$ cat config.mk
export PLATFORM = asap7
export DESIGN_NAME = bus_mem_adapter
export DESIGN_NICKNAME = d
export VERILOG_FILES = /design/src/rtl/bus_params_pkg.sv /design/src/rtl/bus_mem_adapter_pkg.sv /design/src/rtl/bus_mem_adapter_fifo.sv /design/src/rtl/bus_mem_adapter.sv
export SDC_FILE = /design/constraint.sdc
export NUM_CORES = 1
export LEC_CHECK = 0
export ABC_AREA = 1
export BUFFER_PORTS_ARGS = -buffer_cell BUFx4_ASAP7_75t_R
export CORE_ASPECT_RATIO = 0.5
export CORE_MARGIN = 1
export CORE_UTILIZATION = 46
export CORNER = WC
export CTS_CLUSTER_SIZE = 16
export DETAILED_ROUTE_END_ITERATION = 7
export GPL_TIMING_DRIVEN = 0
export PLACE_DENSITY = 0.79
export SYNTH_ARGS = -nofsm -noshare
export SYNTH_HDL_FRONTEND = slang
export SYNTH_SLANG_ARGS = --single-unit
$ cat constraint.sdc
# times in ps, capacitances in fF
create_clock -name clk_i -period 360 [get_ports clk_i]
set_input_delay 72 -clock clk_i [delete_from_list [all_inputs] [get_ports clk_i]]
set_output_delay 72 -clock clk_i [all_outputs]
set_load 0.5 [all_outputs]
$ cat src/rtl/bus_params_pkg.sv
// Bus geometry shared by the crossbar-side agents and the device adapters.
package bus_params_pkg;
  localparam int BUS_AW  = 32;
  localparam int BUS_DW  = 32;
  localparam int BUS_DBW = BUS_DW / 8;
  localparam int BUS_SZW = 2;
  localparam int BUS_AIW = 8;
endpackage

$ cat src/rtl/bus_mem_adapter_pkg.sv
// Types and constants for the TL-UL to req/gnt/rvalid memory adapter.
package bus_mem_adapter_pkg;
  import bus_params_pkg::*;

  typedef enum logic [2:0] {
    PutFullData    = 3'd0,
    PutPartialData = 3'd1,
    Get            = 3'd4
  } a_op_e;

  typedef enum logic [2:0] {
    AccessAck     = 3'd0,
    AccessAckData = 3'd1
  } d_op_e;

  // One entry per accepted A request, retired on the matching D handshake.
  typedef struct packed {
    logic               is_get;
    logic [BUS_SZW-1:0] size;
    logic [BUS_AIW-1:0] source;
    logic               err;
  } track_entry_t;

  localparam int TrackW = $bits(track_entry_t);
  localparam logic [BUS_DW-1:0] DataMax = '1;
endpackage

$ cat src/rtl/bus_mem_adapter_fifo.sv
// Synchronous FIFO without fall-through: full/empty reflect occupancy before
// this cycle's push/pop, and a push while full is ignored even if a pop happens.
module bus_mem_adapter_fifo #(
  parameter int Width = 8,
  parameter int Depth = 2
) (
  input  logic             clk_i,
  input  logic             rst_ni,
  input  logic             push_i,
  input  logic [Width-1:0] wdata_i,
  input  logic             pop_i,
  output logic [Width-1:0] rdata_o,
  output logic             full_o,
  output logic             empty_o
);
  localparam int PtrW = (Depth > 1) ? $clog2(Depth) : 1;
  localparam int CntW = $clog2(Depth + 1);
  localparam logic [PtrW-1:0] LastPtr  = PtrW'(Depth - 1);
  localparam logic [CntW-1:0] DepthCnt = CntW'(Depth);

  logic [Width-1:0] mem_q [Depth];
  logic [Width-1:0] mem_d [Depth];
  logic [PtrW-1:0]  wr_ptr_q, wr_ptr_d, rd_ptr_q, rd_ptr_d;
  logic [CntW-1:0]  cnt_q, cnt_d;
  logic             do_push, do_pop;

  always_comb begin
    full_o   = (cnt_q == DepthCnt);
    empty_o  = (cnt_q == '0);
    do_push  = push_i & ~full_o;
    do_pop   = pop_i & ~empty_o;
    rdata_o  = mem_q[rd_ptr_q];
    mem_d    = mem_q;
    wr_ptr_d = wr_ptr_q;
    rd_ptr_d = rd_ptr_q;
    cnt_d    = cnt_q;
    if (do_push) begin
      mem_d[wr_ptr_q] = wdata_i;
      wr_ptr_d = (wr_ptr_q == LastPtr) ? '0 : wr_ptr_q + PtrW'(1);
    end
    if (do_pop) begin
      rd_ptr_d = (rd_ptr_q == LastPtr) ? '0 : rd_ptr_q + PtrW'(1);
    end
    case ({do_push, do_pop})
      2'b10:   cnt_d = cnt_q + CntW'(1);
      2'b01:   cnt_d = cnt_q - CntW'(1);
      default: cnt_d = cnt_q;
    endcase
  end

  always_ff @(posedge clk_i) begin
    if (!rst_ni) begin
      mem_q    <= '{default: '0};
      wr_ptr_q <= '0;
      rd_ptr_q <= '0;
      cnt_q    <= '0;
    end else begin
      mem_q    <= mem_d;
      wr_ptr_q <= wr_ptr_d;
      rd_ptr_q <= rd_ptr_d;
      cnt_q    <= cnt_d;
    end
  end
endmodule

$ cat src/rtl/bus_mem_adapter.sv
// Device-side TL-UL adapter onto a req/gnt/rvalid memory port with in-order D responses.
// Define BUS_MEM_ADAPTER_ERR_EN to reject malformed requests locally with an error response.
module bus_mem_adapter
  import bus_mem_adapter_pkg::*;
#(
  parameter int AW          = bus_params_pkg::BUS_AW,
  parameter int DW          = bus_params_pkg::BUS_DW,
  parameter int DBW         = bus_params_pkg::BUS_DBW,
  parameter int SZW         = bus_params_pkg::BUS_SZW,
  parameter int AIW         = bus_params_pkg::BUS_AIW,
  parameter int Outstanding = 2
) (
  input  logic           clk_i,
  input  logic           rst_ni,
  input  logic           a_valid_i,
  output logic           a_ready_o,
  input  logic [2:0]     a_opcode_i,
  input  logic [SZW-1:0] a_size_i,
  input  logic [DBW-1:0] a_mask_i,
  input  logic [AW-1:0]  a_address_i,
  input  logic [AIW-1:0] a_source_i,
  input  logic [DW-1:0]  a_data_i,
  output logic           d_valid_o,
  input  logic           d_ready_i,
  output logic [2:0]     d_opcode_o,
  output logic [SZW-1:0] d_size_o,
  output logic [AIW-1:0] d_source_o,
  output logic [DW-1:0]  d_data_o,
  output logic           d_error_o,
  output logic           mem_req_o,
  input  logic           mem_gnt_i,
  output logic           mem_we_o,
  output logic [AW-1:0]  mem_addr_o,
  output logic [DW-1:0]  mem_wdata_o,
  output logic [DBW-1:0] mem_wmask_o,
  input  logic           mem_rvalid_i,
  input  logic [DW-1:0]  mem_rdata_i
);
  localparam int LowW  = $clog2(DBW);
  localparam int PendW = $clog2(Outstanding + 1);

  logic              err_now;
  logic              a_hs, mem_hs, d_hs, rsp_push;
  logic              track_full, track_empty, rsp_full, rsp_empty;
  track_entry_t      track_wdata, track_head;
  logic [TrackW-1:0] track_rdata;
  logic [DW-1:0]     rsp_rdata;
  logic [PendW-1:0]  mem_pend_q, mem_pend_d;

`ifdef BUS_MEM_ADAPTER_ERR_EN
  int unsigned     nbytes;
  logic [LowW-1:0] off, amask;
  logic [DBW-1:0]  exp_mask;

  always_comb begin
    nbytes   = 32'd1 << a_size_i;
    off      = a_address_i[LowW-1:0];
    amask    = LowW'(nbytes - 32'd1);
    exp_mask = '0;
    for (int b = 0; b < DBW; b++) begin
      exp_mask[b] = (b >= int'(off)) && (b < int'(off) + int'(nbytes));
    end
    err_now = !(a_opcode_i inside {PutFullData, PutPartialData, Get})
            | (a_size_i > SZW'(LowW))
            | ((off & amask) != '0)
            | ((a_opcode_i == PutFullData) & (a_mask_i != exp_mask));
  end
`else
  assign err_now = 1'b0;
`endif

  // Valid/ready: a transfer happens on a rising edge where valid & ready are both
  // high; valid never waits on ready, and the payload is only meaningful with valid.
  always_comb begin
    mem_req_o   = a_valid_i & ~track_full & ~err_now;
    a_ready_o   = ~track_full & (mem_gnt_i | err_now);
    a_hs        = a_valid_i & a_ready_o;
    mem_hs      = mem_req_o & mem_gnt_i;
    mem_we_o    = (a_opcode_i != Get);
    mem_addr_o  = {a_address_i[AW-1:LowW], LowW'(0)};
    mem_wdata_o = a_data_i;
    mem_wmask_o = a_mask_i;

    track_wdata.is_get = (a_opcode_i == Get);
    track_wdata.size   = a_size_i;
    track_wdata.source = a_source_i;
    track_wdata.err    = err_now;
    track_head         = track_entry_t'(track_rdata);

    // Returns arriving with nothing pending belong to requests wiped by a reset.
    rsp_push = mem_rvalid_i & (mem_pend_q != '0);
    case ({mem_hs, rsp_push})
      2'b10:   mem_pend_d = mem_pend_q + PendW'(1);
      2'b01:   mem_pend_d = mem_pend_q - PendW'(1);
      default: mem_pend_d = mem_pend_q;
    endcase

    d_valid_o  = ~track_empty & (track_head.err | ~rsp_empty);
    d_hs       = d_valid_o & d_ready_i;
    d_opcode_o = AccessAck;
    d_size_o   = '0;
    d_source_o = '0;
    d_data_o   = '0;
    d_error_o  = 1'b0;
    if (d_valid_o) begin
      d_opcode_o = track_head.is_get ? AccessAckData : AccessAck;
      d_size_o   = track_head.size;
      d_source_o = track_head.source;
      if (track_head.is_get) d_data_o = track_head.err ? DataMax : rsp_rdata;
`ifdef BUS_MEM_ADAPTER_ERR_EN
      d_error_o  = track_head.err;
`endif
    end
  end

  always_ff @(posedge clk_i) begin
    if (!rst_ni) mem_pend_q <= '0;
    else         mem_pend_q <= mem_pend_d;
  end

  bus_mem_adapter_fifo #(.Width(TrackW), .Depth(Outstanding)) u_track_fifo (
    .clk_i   (clk_i),
    .rst_ni  (rst_ni),
    .push_i  (a_hs),
    .wdata_i (track_wdata),
    .pop_i   (d_hs),
    .rdata_o (track_rdata),
    .full_o  (track_full),
    .empty_o (track_empty)
  );

  // Errored entries never reach memory, so they own no response slot.
  bus_mem_adapter_fifo #(.Width(DW), .Depth(Outstanding)) u_rsp_fifo (
    .clk_i   (clk_i),
    .rst_ni  (rst_ni),
    .push_i  (rsp_push),
    .wdata_i (mem_rdata_i),
    .pop_i   (d_hs & ~track_head.err),
    .rdata_o (rsp_rdata),
    .full_o  (rsp_full),
    .empty_o (rsp_empty)
  );

  logic unused_rsp_full;
  assign unused_rsp_full = rsp_full;
endmodule

==> flow_metrics.tcl, run 1 <==
set metrics [dict create \
    initial_utilization 0.472 \
    grt_pass1_wl_um 2790 \
    syn_inst 586 \
    crit_type "reg -> out" \
    drtIter0Drc 111 \
    hold_depth 3 \
    drive_gt1_frac 0.568 \
    busiest_layer "M2" \
    cp-start-kind "register" \
    cp.arrival_ps 428 \
    fin_area_um2 108 \
    grt_use_total 0.0965 \
    ys_seq_elements 96 \
    place_hpwl_um 1300 \
    io_pins 237 \
    gp_congestion 0.562 \
    end_kind "output port" \
    route.detailed.drc 0 \
    ant_nets 0 \
    grt_max_degree 18 \
    slew-limit-headroom 0.665 \
    final_util 0.667 \
    seqCellArea_um2 28.0 \
    rrSetupSlack_ps -70 \
    use_m2 0.212 \
    hp-start "rst_ni" \
    multi_input_area_um2 39.3 \
    cts-root-buf "BUFx4" \
    slowest_stage "DFFHQNx1" \
    tightest_slew_ps 107 \
    synth_async_sr_flop_share 0 \
    wirelength_um 1830 \
    timing.rr.end "u_rsp_fifo.mem_q[3]" \
    layout_setup_ws_ps -140 \
    synth_top_area_share 0.366 \
    hold_viol_final 0 \
    die_h_um 11.1 \
    wl_m4_um 279 \
    final.period_utilization 1.39 \
    m4_usage 0.0554 \
    wl_m3_um 804 \
    max_stage_delay_ps 93 \
    worst-r2r-cell-count 10 \
    total_power_uw 602 \
    die_w_um 20.2 \
    critPathRequiredTime_ps 288 \
    cts_tree "done" \
    cts.sinks 96 \
    yosysMostFrequentCell "NOR2x1" \
    core.rowCount 33 \
    wl_per_cell_um 2.04 \
    die_area_um2 225 \
    hold_class "in -> reg" \
    cap_viol_max_count 0 \
    worst-path-buf-inv 3 \
    crit_chain "NAND2x1, NAND2x1, INVx2, OA21x2, BUFx6f, OA21x2, BUFx6f" \
    syn_avg_cell_area_um2 0.131 \
    cts_max_level 3 \
    p_per_area_mw_per_mm2 5570 \
    final_nets 947 \
    skew_ps 7.33 \
    post_dp_cell_area_um2 95.4 \
    portBuffers 162 \
    core_area_um2 162 \
    synth_cell_types 26 \
    synth.yosys.warnings 1 \
    fmax_mhz 2000 \
    violations "negative setup slack" \
    cp_max_fo 5 \
    regToRegStartpoint "u_rsp_fifo.cnt_q[0]" \
    synth-main-ff-cell "DFFHQNx1" \
    min_period_ps 500 \
    grt_pass1_vias 5732 \
    viasPerCell 6.63 \
    path_delay_family "compound AO/OA/AOI/OAI gates" \
    overflow 0 \
    vias 5961 \
    routedLengthm2_um 683 \
    synth_largest_area_cell "DFFHQNx1" \
    insertion_delay_ps 97 \
    synthTopCellsByArea "DFFHQNx1, NOR2x1, OA21x2, AOI21x1, BUFx2" \
    synthTopCellsByCount "NOR2x1, OA21x2, DFFHQNx1" \
    cts.path.max_buffers 2 \
    drv_slew 0 \
    p_leak_nw 1790 \
    peakVddDrop_mv 2.04 \
    path_clk_slew_ps 45 \
    synthToLayoutAreaGrowth_pct 41.4 \
    rsz0062_at_grt "yes" \
    hold_path_end "u_track_fifo.cnt_q[0]" \
    antenna_cells 0 \
    setup_viol 138 \
    cts_made_buffers 9 \
    netlist_area_um2 76.5 \
    fillers 801 \
    dpl_worst_slack_ps -86.8 \
    dr.pass1.iters 3 \
    m3_usage 0.179 \
    yosysSeqAreaShare 0.366 \
    cp_num_cells 7 \
    outcome "finished, violations left" \
]
## where the power goes
group | total (mW) | leakage, nW | internal (mW) | switching (mW)
logic | 0.150 | 1500 | 0.0868 | 0.0617
registers | 0.286 | 250 | 0.273 | 0.0136
clock network | 0.166 | 38.0 | 0.0739 | 0.0919
total | 0.602 | 1790 | 0.433 | 0.167
## registers in the layout, indices dropped and copies added, names as in the netlist
name	count
u_rsp_fifo.wr_ptr_q	1
mem_pend_q	2
u_track_fifo.wr_ptr_q	1
u_rsp_fifo.rd_ptr_q	1
u_track_fifo.rd_ptr_q	1
u_rsp_fifo.mem_q	64
u_rsp_fifo.cnt_q	2
u_track_fifo.cnt_q	2
u_track_fifo.mem_q	22
## how the worst max path moves through the flow
stage	from	to	slack (ps)
after floorplan	u_track_fifo.cnt_q[0]	d_data_o[10]	-16
after global placement	u_track_fifo.cnt_q[0]	d_data_o[2]	-83
after detailed placement	u_track_fifo.cnt_q[0]	d_data_o[2]	-87
after CTS	u_track_fifo.cnt_q[1]	d_data_o[2]	-138
after global routing	u_track_fifo.cnt_q[0]	d_data_o[4]	-158
final	u_track_fifo.cnt_q[0]	d_data_o[3]	-140
## final cells by class
class	instances	area share
multi-input combinational	362	0.363
sequential	96	0.259
timing repair buffer	225	0.229
buffer	112	0.100
tap	66	0.0178
clock buffer	11	0.0144
inverter	17	0.00822
clock inverter	5	0.00674
tie	5	0.00202
## worst register-to-register path, stage delays in order (launching register included)
cell and delay (ps):
DFFHQNx1 93, BUFx2 38, BUFx2 35, INVx2 20, NOR2x2 23, OR3x1 71
BUFx3 41, BUFx2 38, BUFx2 35, NOR2x1 16, AOI211x1 16
## cell families after synthesis
family / count (synthesis) / share of synthesized area
simple gates: 157 / 0.187
compound gates: 198 / 0.309
buf+inv: 129 / 0.127
xor+xnor: 5 / 0.0105
flops: 96 / 0.366
other cells: 1 / 0.000572
## per-layer routing
layer / vias to the layer above / share of wire
M1: 2359 / -
M2: 3111 / 0.37
M3: 418 / 0.44
M4: 73 / 0.15
M5: 0 / 0.036
M6: 0 / 0
M7: - / 0
## per-stage QoR
stage                     std cells  hold WS (ps)  TNS (ps)
final                           899          12.4     -9073
after global routing            899          8.00    -11131
after CTS                       871          8.92     -8101
after detailed placement        818          81.6     -4572
after global placement          818          80.8     -4170
after floorplan                 590          78.9      -481
## what timing repair did
action	in CTS	in global routing
hold buffers	0	0
endpoints found under the setup margin	136	140
gates cloned	15	6
gates resized for setup	152	37
pin swaps	7	9
setup buffers	22	25
## layout by cell type (no fill, tap or decap), types with 2 or more instances in the layout
cell type	instances
BUFx2	102
NAND2x2	6
AOI21x1	60
INVx3	3
INVx2	3
BUFx12f	6
NOR2x1	119
OR3x1	3
BUFx3	18
NAND2x1	15
AND3x1	8
XOR2x2	3
BUFx4f	3
TIELOx1	5
NOR2x2	2
XNOR2x2	2
OA21x2	98
BUFx6f	77
INVx6	2
DFFHQNx1	96
BUFx4	140
INVx1	11
AOI211x1	34
OAI21x1	6
Power figures use the tool's default switching activity.
==> run 2: changes to the inputs <==
Settings changed: SKIP_LAST_GASP set to 1.
==> run 2 against run 1 <==
Against the previous run:
- the run still ends with negative setup slack unresolved
- critical path depth unchanged
- clock skew down 1.0 ps
- power about the same
- final cell count decreased by 0.22%
- worst hold slack lost 0.055 ps
- core utilization hardly changed
- global-route usage about the same
- count of clock-buffer cells in the layout stayed put
- setup slack better by 1.6 ps
- flip-flop and latch count did not move
==> flow_metrics.tcl, run 2 (synthesis results as in run 1) <==
set metrics [dict create \
    outcome "finished, violations left" \
    violations "negative setup slack" \
    final_util 0.667 \
    grt_max_degree 18 \
    insertion_delay_ps 97 \
    routedLengthm2_um 681 \
    slowest_stage "DFFHQNx1" \
    cp-start-kind "register" \
    layout_setup_ws_ps -138 \
    die_h_um 11.1 \
    crit_chain "NAND2x1, NAND2x1, INVx2, OA21x2, BUFx6f, OA21x2, BUFx6f" \
    dr.pass1.iters 2 \
    setup_viol 138 \
    fillers 796 \
    path_clk_slew_ps 44 \
    route.detailed.drc 0 \
    slew-limit-headroom 0.654 \
    skew_ps 6.31 \
    holdBufCountCts 0 \
    cts.path.max_buffers 2 \
    fmax_mhz 2010 \
    wl_per_cell_um 2.04 \
    p_per_area_mw_per_mm2 5570 \
    multi_input_area_um2 39.3 \
    seqCellArea_um2 28.0 \
    io_pins 237 \
    final_nets 945 \
    path_delay_family "compound AO/OA/AOI/OAI gates" \
    p_leak_nw 1790 \
    cts_max_level 3 \
    worst-path-buf-inv 3 \
    die_area_um2 225 \
    worst-r2r-cell-count 9 \
    hold_depth 3 \
    cap_viol_max_count 0 \
    layout_commonest_cell "BUFx4" \
    largest_register_ffs 64 \
    drive_gt1_frac 0.567 \
    finalNonFillerCells 897 \
    portBuffers 162 \
    peakVddDrop_mv 2.03 \
    ant_nets 0 \
    cp_max_fo 5 \
    grt_pass1_vias 5721 \
    dp.cells 818 \
    final_cell_mix "BUFx4, NOR2x1, BUFx2, OA21x2, DFFHQNx1" \
    tightest_slew_ps 111 \
    wirelength_um 1830 \
    hold_class "in -> reg" \
    gp_congestion 0.562 \
    grt_pass1_wl_um 2780 \
    overflow 0 \
    final.period_utilization 1.38 \
    place_hpwl_um 1300 \
    crit_type "reg -> out" \
    cts-root-buf "BUFx4" \
    rsz0062_at_grt "yes" \
    cts_tree "done" \
    viasPerCell 6.63 \
    core.rowCount 33 \
    wl_m4_um 283 \
    min_period_ps 498 \
    wl_m3_um 799 \
    core_area_um2 162 \
    max_stage_delay_ps 93 \
    vias 5944 \
    top_register "u_rsp_fifo.mem_q" \
    cts_made_buffers 9 \
    initial_utilization 0.472 \
    end_kind "output port" \
    synthToLayoutAreaGrowth_pct 41.3 \
    cp_num_cells 7 \
    critPathRequiredTime_ps 288 \
    die_w_um 20.2 \
    cts.sinks 96 \
    cp.arrival_ps 426 \
    antenna_cells 0 \
    hold_viol_final 0 \
    grt_use_total 0.0964 \
    reg_top3 "u_rsp_fifo.mem_q (64), u_track_fifo.mem_q (22)" \
    drtIter0Drc 79 \
    drv_slew 0 \
]
-- run 2: worst paths after layout --
| kind | from | end | slack (ps) |
|---|---|---|---|
| setup / recovery | u_track_fifo.cnt_q[0] | d_data_o[4] | -138 |
| hold / removal | rst_ni | u_track_fifo.cnt_q[0] | 12 |
| setup reg to reg | u_rsp_fifo.cnt_q[0] | u_rsp_fifo.mem_q[27] | -56 |
| hold reg to reg | u_rsp_fifo.mem_q[0] | u_rsp_fifo.mem_q[0] | 83 |
-- run 2: repair_timing --
action / 4_1_cts / 5_1_grt
setup buffers: 22 / 25
gates cloned: 15 / 4
pin swaps: 5 / 9
gates resized for setup: 143 / 46
endpoints found under the setup margin: 136 / 140
-- run 2: layout make-up --
class	count	area share
well taps	66	0.0178
plain buffers	112	0.100
multi-input cells	362	0.364
tie cells	5	0.00202
clock inverters	5	0.00674
inverters	17	0.00823
flip-flops and latches	96	0.259
repair buffers	223	0.228
clock buffers	11	0.0144
-- run 2: per-stage QoR --
stage / setup TNS, ps / worst slack (ps) / instance area [um2] / power [mW] / hold slack, ps
5_1_grt: -10919 / -159 / 108 / 0.617 / 7.71
3_3_place_gp: -4170 / -82.9 / 95.4 / 0.421 / 80.8
2_1_floorplan: -481 / -16.2 / 76.9 / 0.381 / 78.9
4_1_cts: -8351 / -138 / 104 / 0.595 / 8.92
3_5_place_dp: -4572 / -86.8 / 95.4 / 0.422 / 81.6
6_report: -8755 / -138 / 108 / 0.602 / 12.3
-- run 2: worst min-delay path, delay by kind of cell --
kind	cells	cell delay [ps]
and+or+nand+nor	1	13
buffers and inverters	1	35
AOI/OAI and AO/OA	1	15
-- run 2: per-layer routing --
metal / part of all wire / vias to the layer above / global-route usage
M1: - / 2355 / -
M2: 0.37 / 3100 / 0.212
M3: 0.44 / 410 / 0.178
M4: 0.15 / 77 / 0.0557
M5: 0.037 / 2 / 0.0268
M6: 0 / 0 / 0
M7: 0 / - / 0
-- run 2: where the power goes --
part           switching, mW  internal [mW]  leakage [nW]
sequential            0.0137          0.273           250
combinational         0.0617         0.0868          1500
clock                 0.0916         0.0739          38.0
total                  0.167          0.433          1790
==> run 3: changes to the inputs <==
Settings changed: SKIP_CTS_REPAIR_TIMING set to 1.
==> run 3 against run 2 <==
Against the previous run:
- the flow still finishes with violations (negative setup slack)
- core utilization shrank 2.3 points
- maximum frequency decreased by 1.0%
- setup slack worse by 5.3 ps
- final cell count is 2.5% lower
- design area down 3.5%
- via count fell by 2.8%
- combinational power fell by 6%
- clock skew is 0.59 ps higher
- critical path type unchanged
==> flow_metrics.tcl, run 3 (synthesis results as in run 1) <==
set metrics [dict create \
    outcome "finished, violations left" \
    violations "negative setup slack" \
    path_clk_slew_ps 45 \
    layout_setup_ws_ps -144 \
    tightest_slew_ps 105 \
    rsz0062_at_grt "yes" \
    total_power_uw 593 \
    final_nets 923 \
    cts_tree "done" \
    post_dp_cell_area_um2 95.4 \
    p_leak_nw 1680 \
    hold_slack_ps 11.8 \
    critPathRequiredTime_ps 288 \
    io_pins 237 \
    largest_register_ffs 64 \
    switching_share 0.278 \
    p_clk_frac 0.279 \
    synthToLayoutAreaGrowth_pct 36.4 \
    min_period_ps 504 \
    finalSetupTns_ps -6785 \
    initial_utilization 0.472 \
    antenna_cells 0 \
    cts.sinks 96 \
    power.share.combinational 0.237 \
    layout_commonest_cell "BUFx4" \
    p_sw_uw 165 \
    die_area_um2 225 \
    dp.cells 818 \
    cp.arrival_ps 432 \
    insertion_delay_ps 97 \
    grt_max_degree 18 \
    cts-root-buf "BUFx4" \
    gp_congestion 0.562 \
    grt_pass1_vias 5507 \
    finalNonFillerCells 875 \
    dpl_worst_slack_ps -86.8 \
    core_area_um2 162 \
    wl_per_cell_um 2.03 \
    final_cell_mix "BUFx4, NOR2x1, BUFx2, OA21x2, DFFHQNx1" \
    die_w_um 20.2 \
    cts_max_level 3 \
    vias 5779 \
    wl_m4_um 263 \
    p_per_area_mw_per_mm2 5680 \
    slew-limit-headroom 0.673 \
    drive_gt1_frac 0.555 \
    p_int_uw 426 \
    fmax_mhz 1990 \
    cts.path.max_buffers 2 \
    die_h_um 11.1 \
    routedLengthm2_um 678 \
    seqPwrFrac 0.483 \
    final_util 0.643 \
    fin_area_um2 104 \
    viasPerCell 6.60 \
    end_kind "output port" \
    cp-start-kind "register" \
    peakVddDrop_mv 2.14 \
    crit_type "reg -> out" \
    core.rowCount 33 \
    final.period_utilization 1.40 \
    dr.pass1.iters 2 \
    cts_made_buffers 9 \
    grt_pass1_wl_um 2590 \
    wl_m3_um 772 \
    top_register "u_rsp_fifo.mem_q" \
    hold_class "in -> reg" \
    skew_ps 6.91 \
    ant_nets 0 \
    cap_viol_max_count 0 \
    hold_viol_final 0 \
    setup_viol 111 \
    place_hpwl_um 1300 \
    drtIter0Drc 80 \
    portBuffers 162 \
    grt_use_total 0.0892 \
    route.detailed.drc 0 \
    cp_max_fo 5 \
    wirelength_um 1780 \
    drv_slew 0 \
    overflow 0 \
    reg_top3 "u_rsp_fifo.mem_q (64), u_track_fifo.mem_q (22)" \
]
## run 3: cell types whose count changed in the layout (fill, tap and decap cells not counted), sizes merged
cell | previous run | this run
BUF | 346 | 324
## run 3: power groups by stage
stage / Sequential (mW) / Clock (mW) / Combinational [mW]
floorplan: 0.297 / 0 / 0.0834
CTS: 0.287 / 0.167 / 0.124
detailed placement: 0.298 / 0 / 0.124
global placement: 0.298 / 0 / 0.123
global route: 0.287 / 0.173 / 0.147
finish: 0.286 / 0.166 / 0.141
## run 3: area by class of cell
| type | instances | area [um2] |
|---|---|---|
| fillers | 826 | 57.8 |
| multi-input cells | 362 | 39.3 |
| flip-flops and latches | 96 | 28.0 |
| repair buffers | 201 | 21.5 |
| plain buffers | 112 | 10.2 |
| well taps | 66 | 1.92 |
| clock buffers | 11 | 1.56 |
| inverters | 17 | 0.875 |
| clock inverters | 5 | 0.729 |
| tie cells | 5 | 0.219 |
## run 3: path summary, 6_finish.rpt
| path | endpoint | from | cells after the start | slack, ps |
|---|---|---|---|---|
| worst max-delay path | d_data_o[4] | u_track_fifo.cnt_q[0] | 7 | -144 |
| worst min-delay path | u_rsp_fifo.mem_q[0] | rst_ni | 3 | 12 |
| worst max register to register | u_rsp_fifo.mem_q[38] | u_rsp_fifo.cnt_q[0] | 8 | -30 |
| worst min register to register | u_rsp_fifo.mem_q[0] | u_rsp_fifo.mem_q[0] | 1 | 82 |
## run 3: routing by layer
| metal | global-route usage | part of all wire |
|---|---|---|
| M2 | 0.194 | 0.38 |
| M3 | 0.167 | 0.43 |
| M4 | 0.0509 | 0.15 |
| M5 | 0.0257 | 0.037 |
| M6 | 0 | 0 |
| M7 | 0 | 0 |
## run 3: worst max-delay path, stage by stage, from the launching register on
cell,delay [ps]
DFFHQNx1,100
NAND2x1,37
NAND2x1,22
INVx2,20
OA21x2,56
BUFx6f,39
OA21x2,35
BUFx6f,23
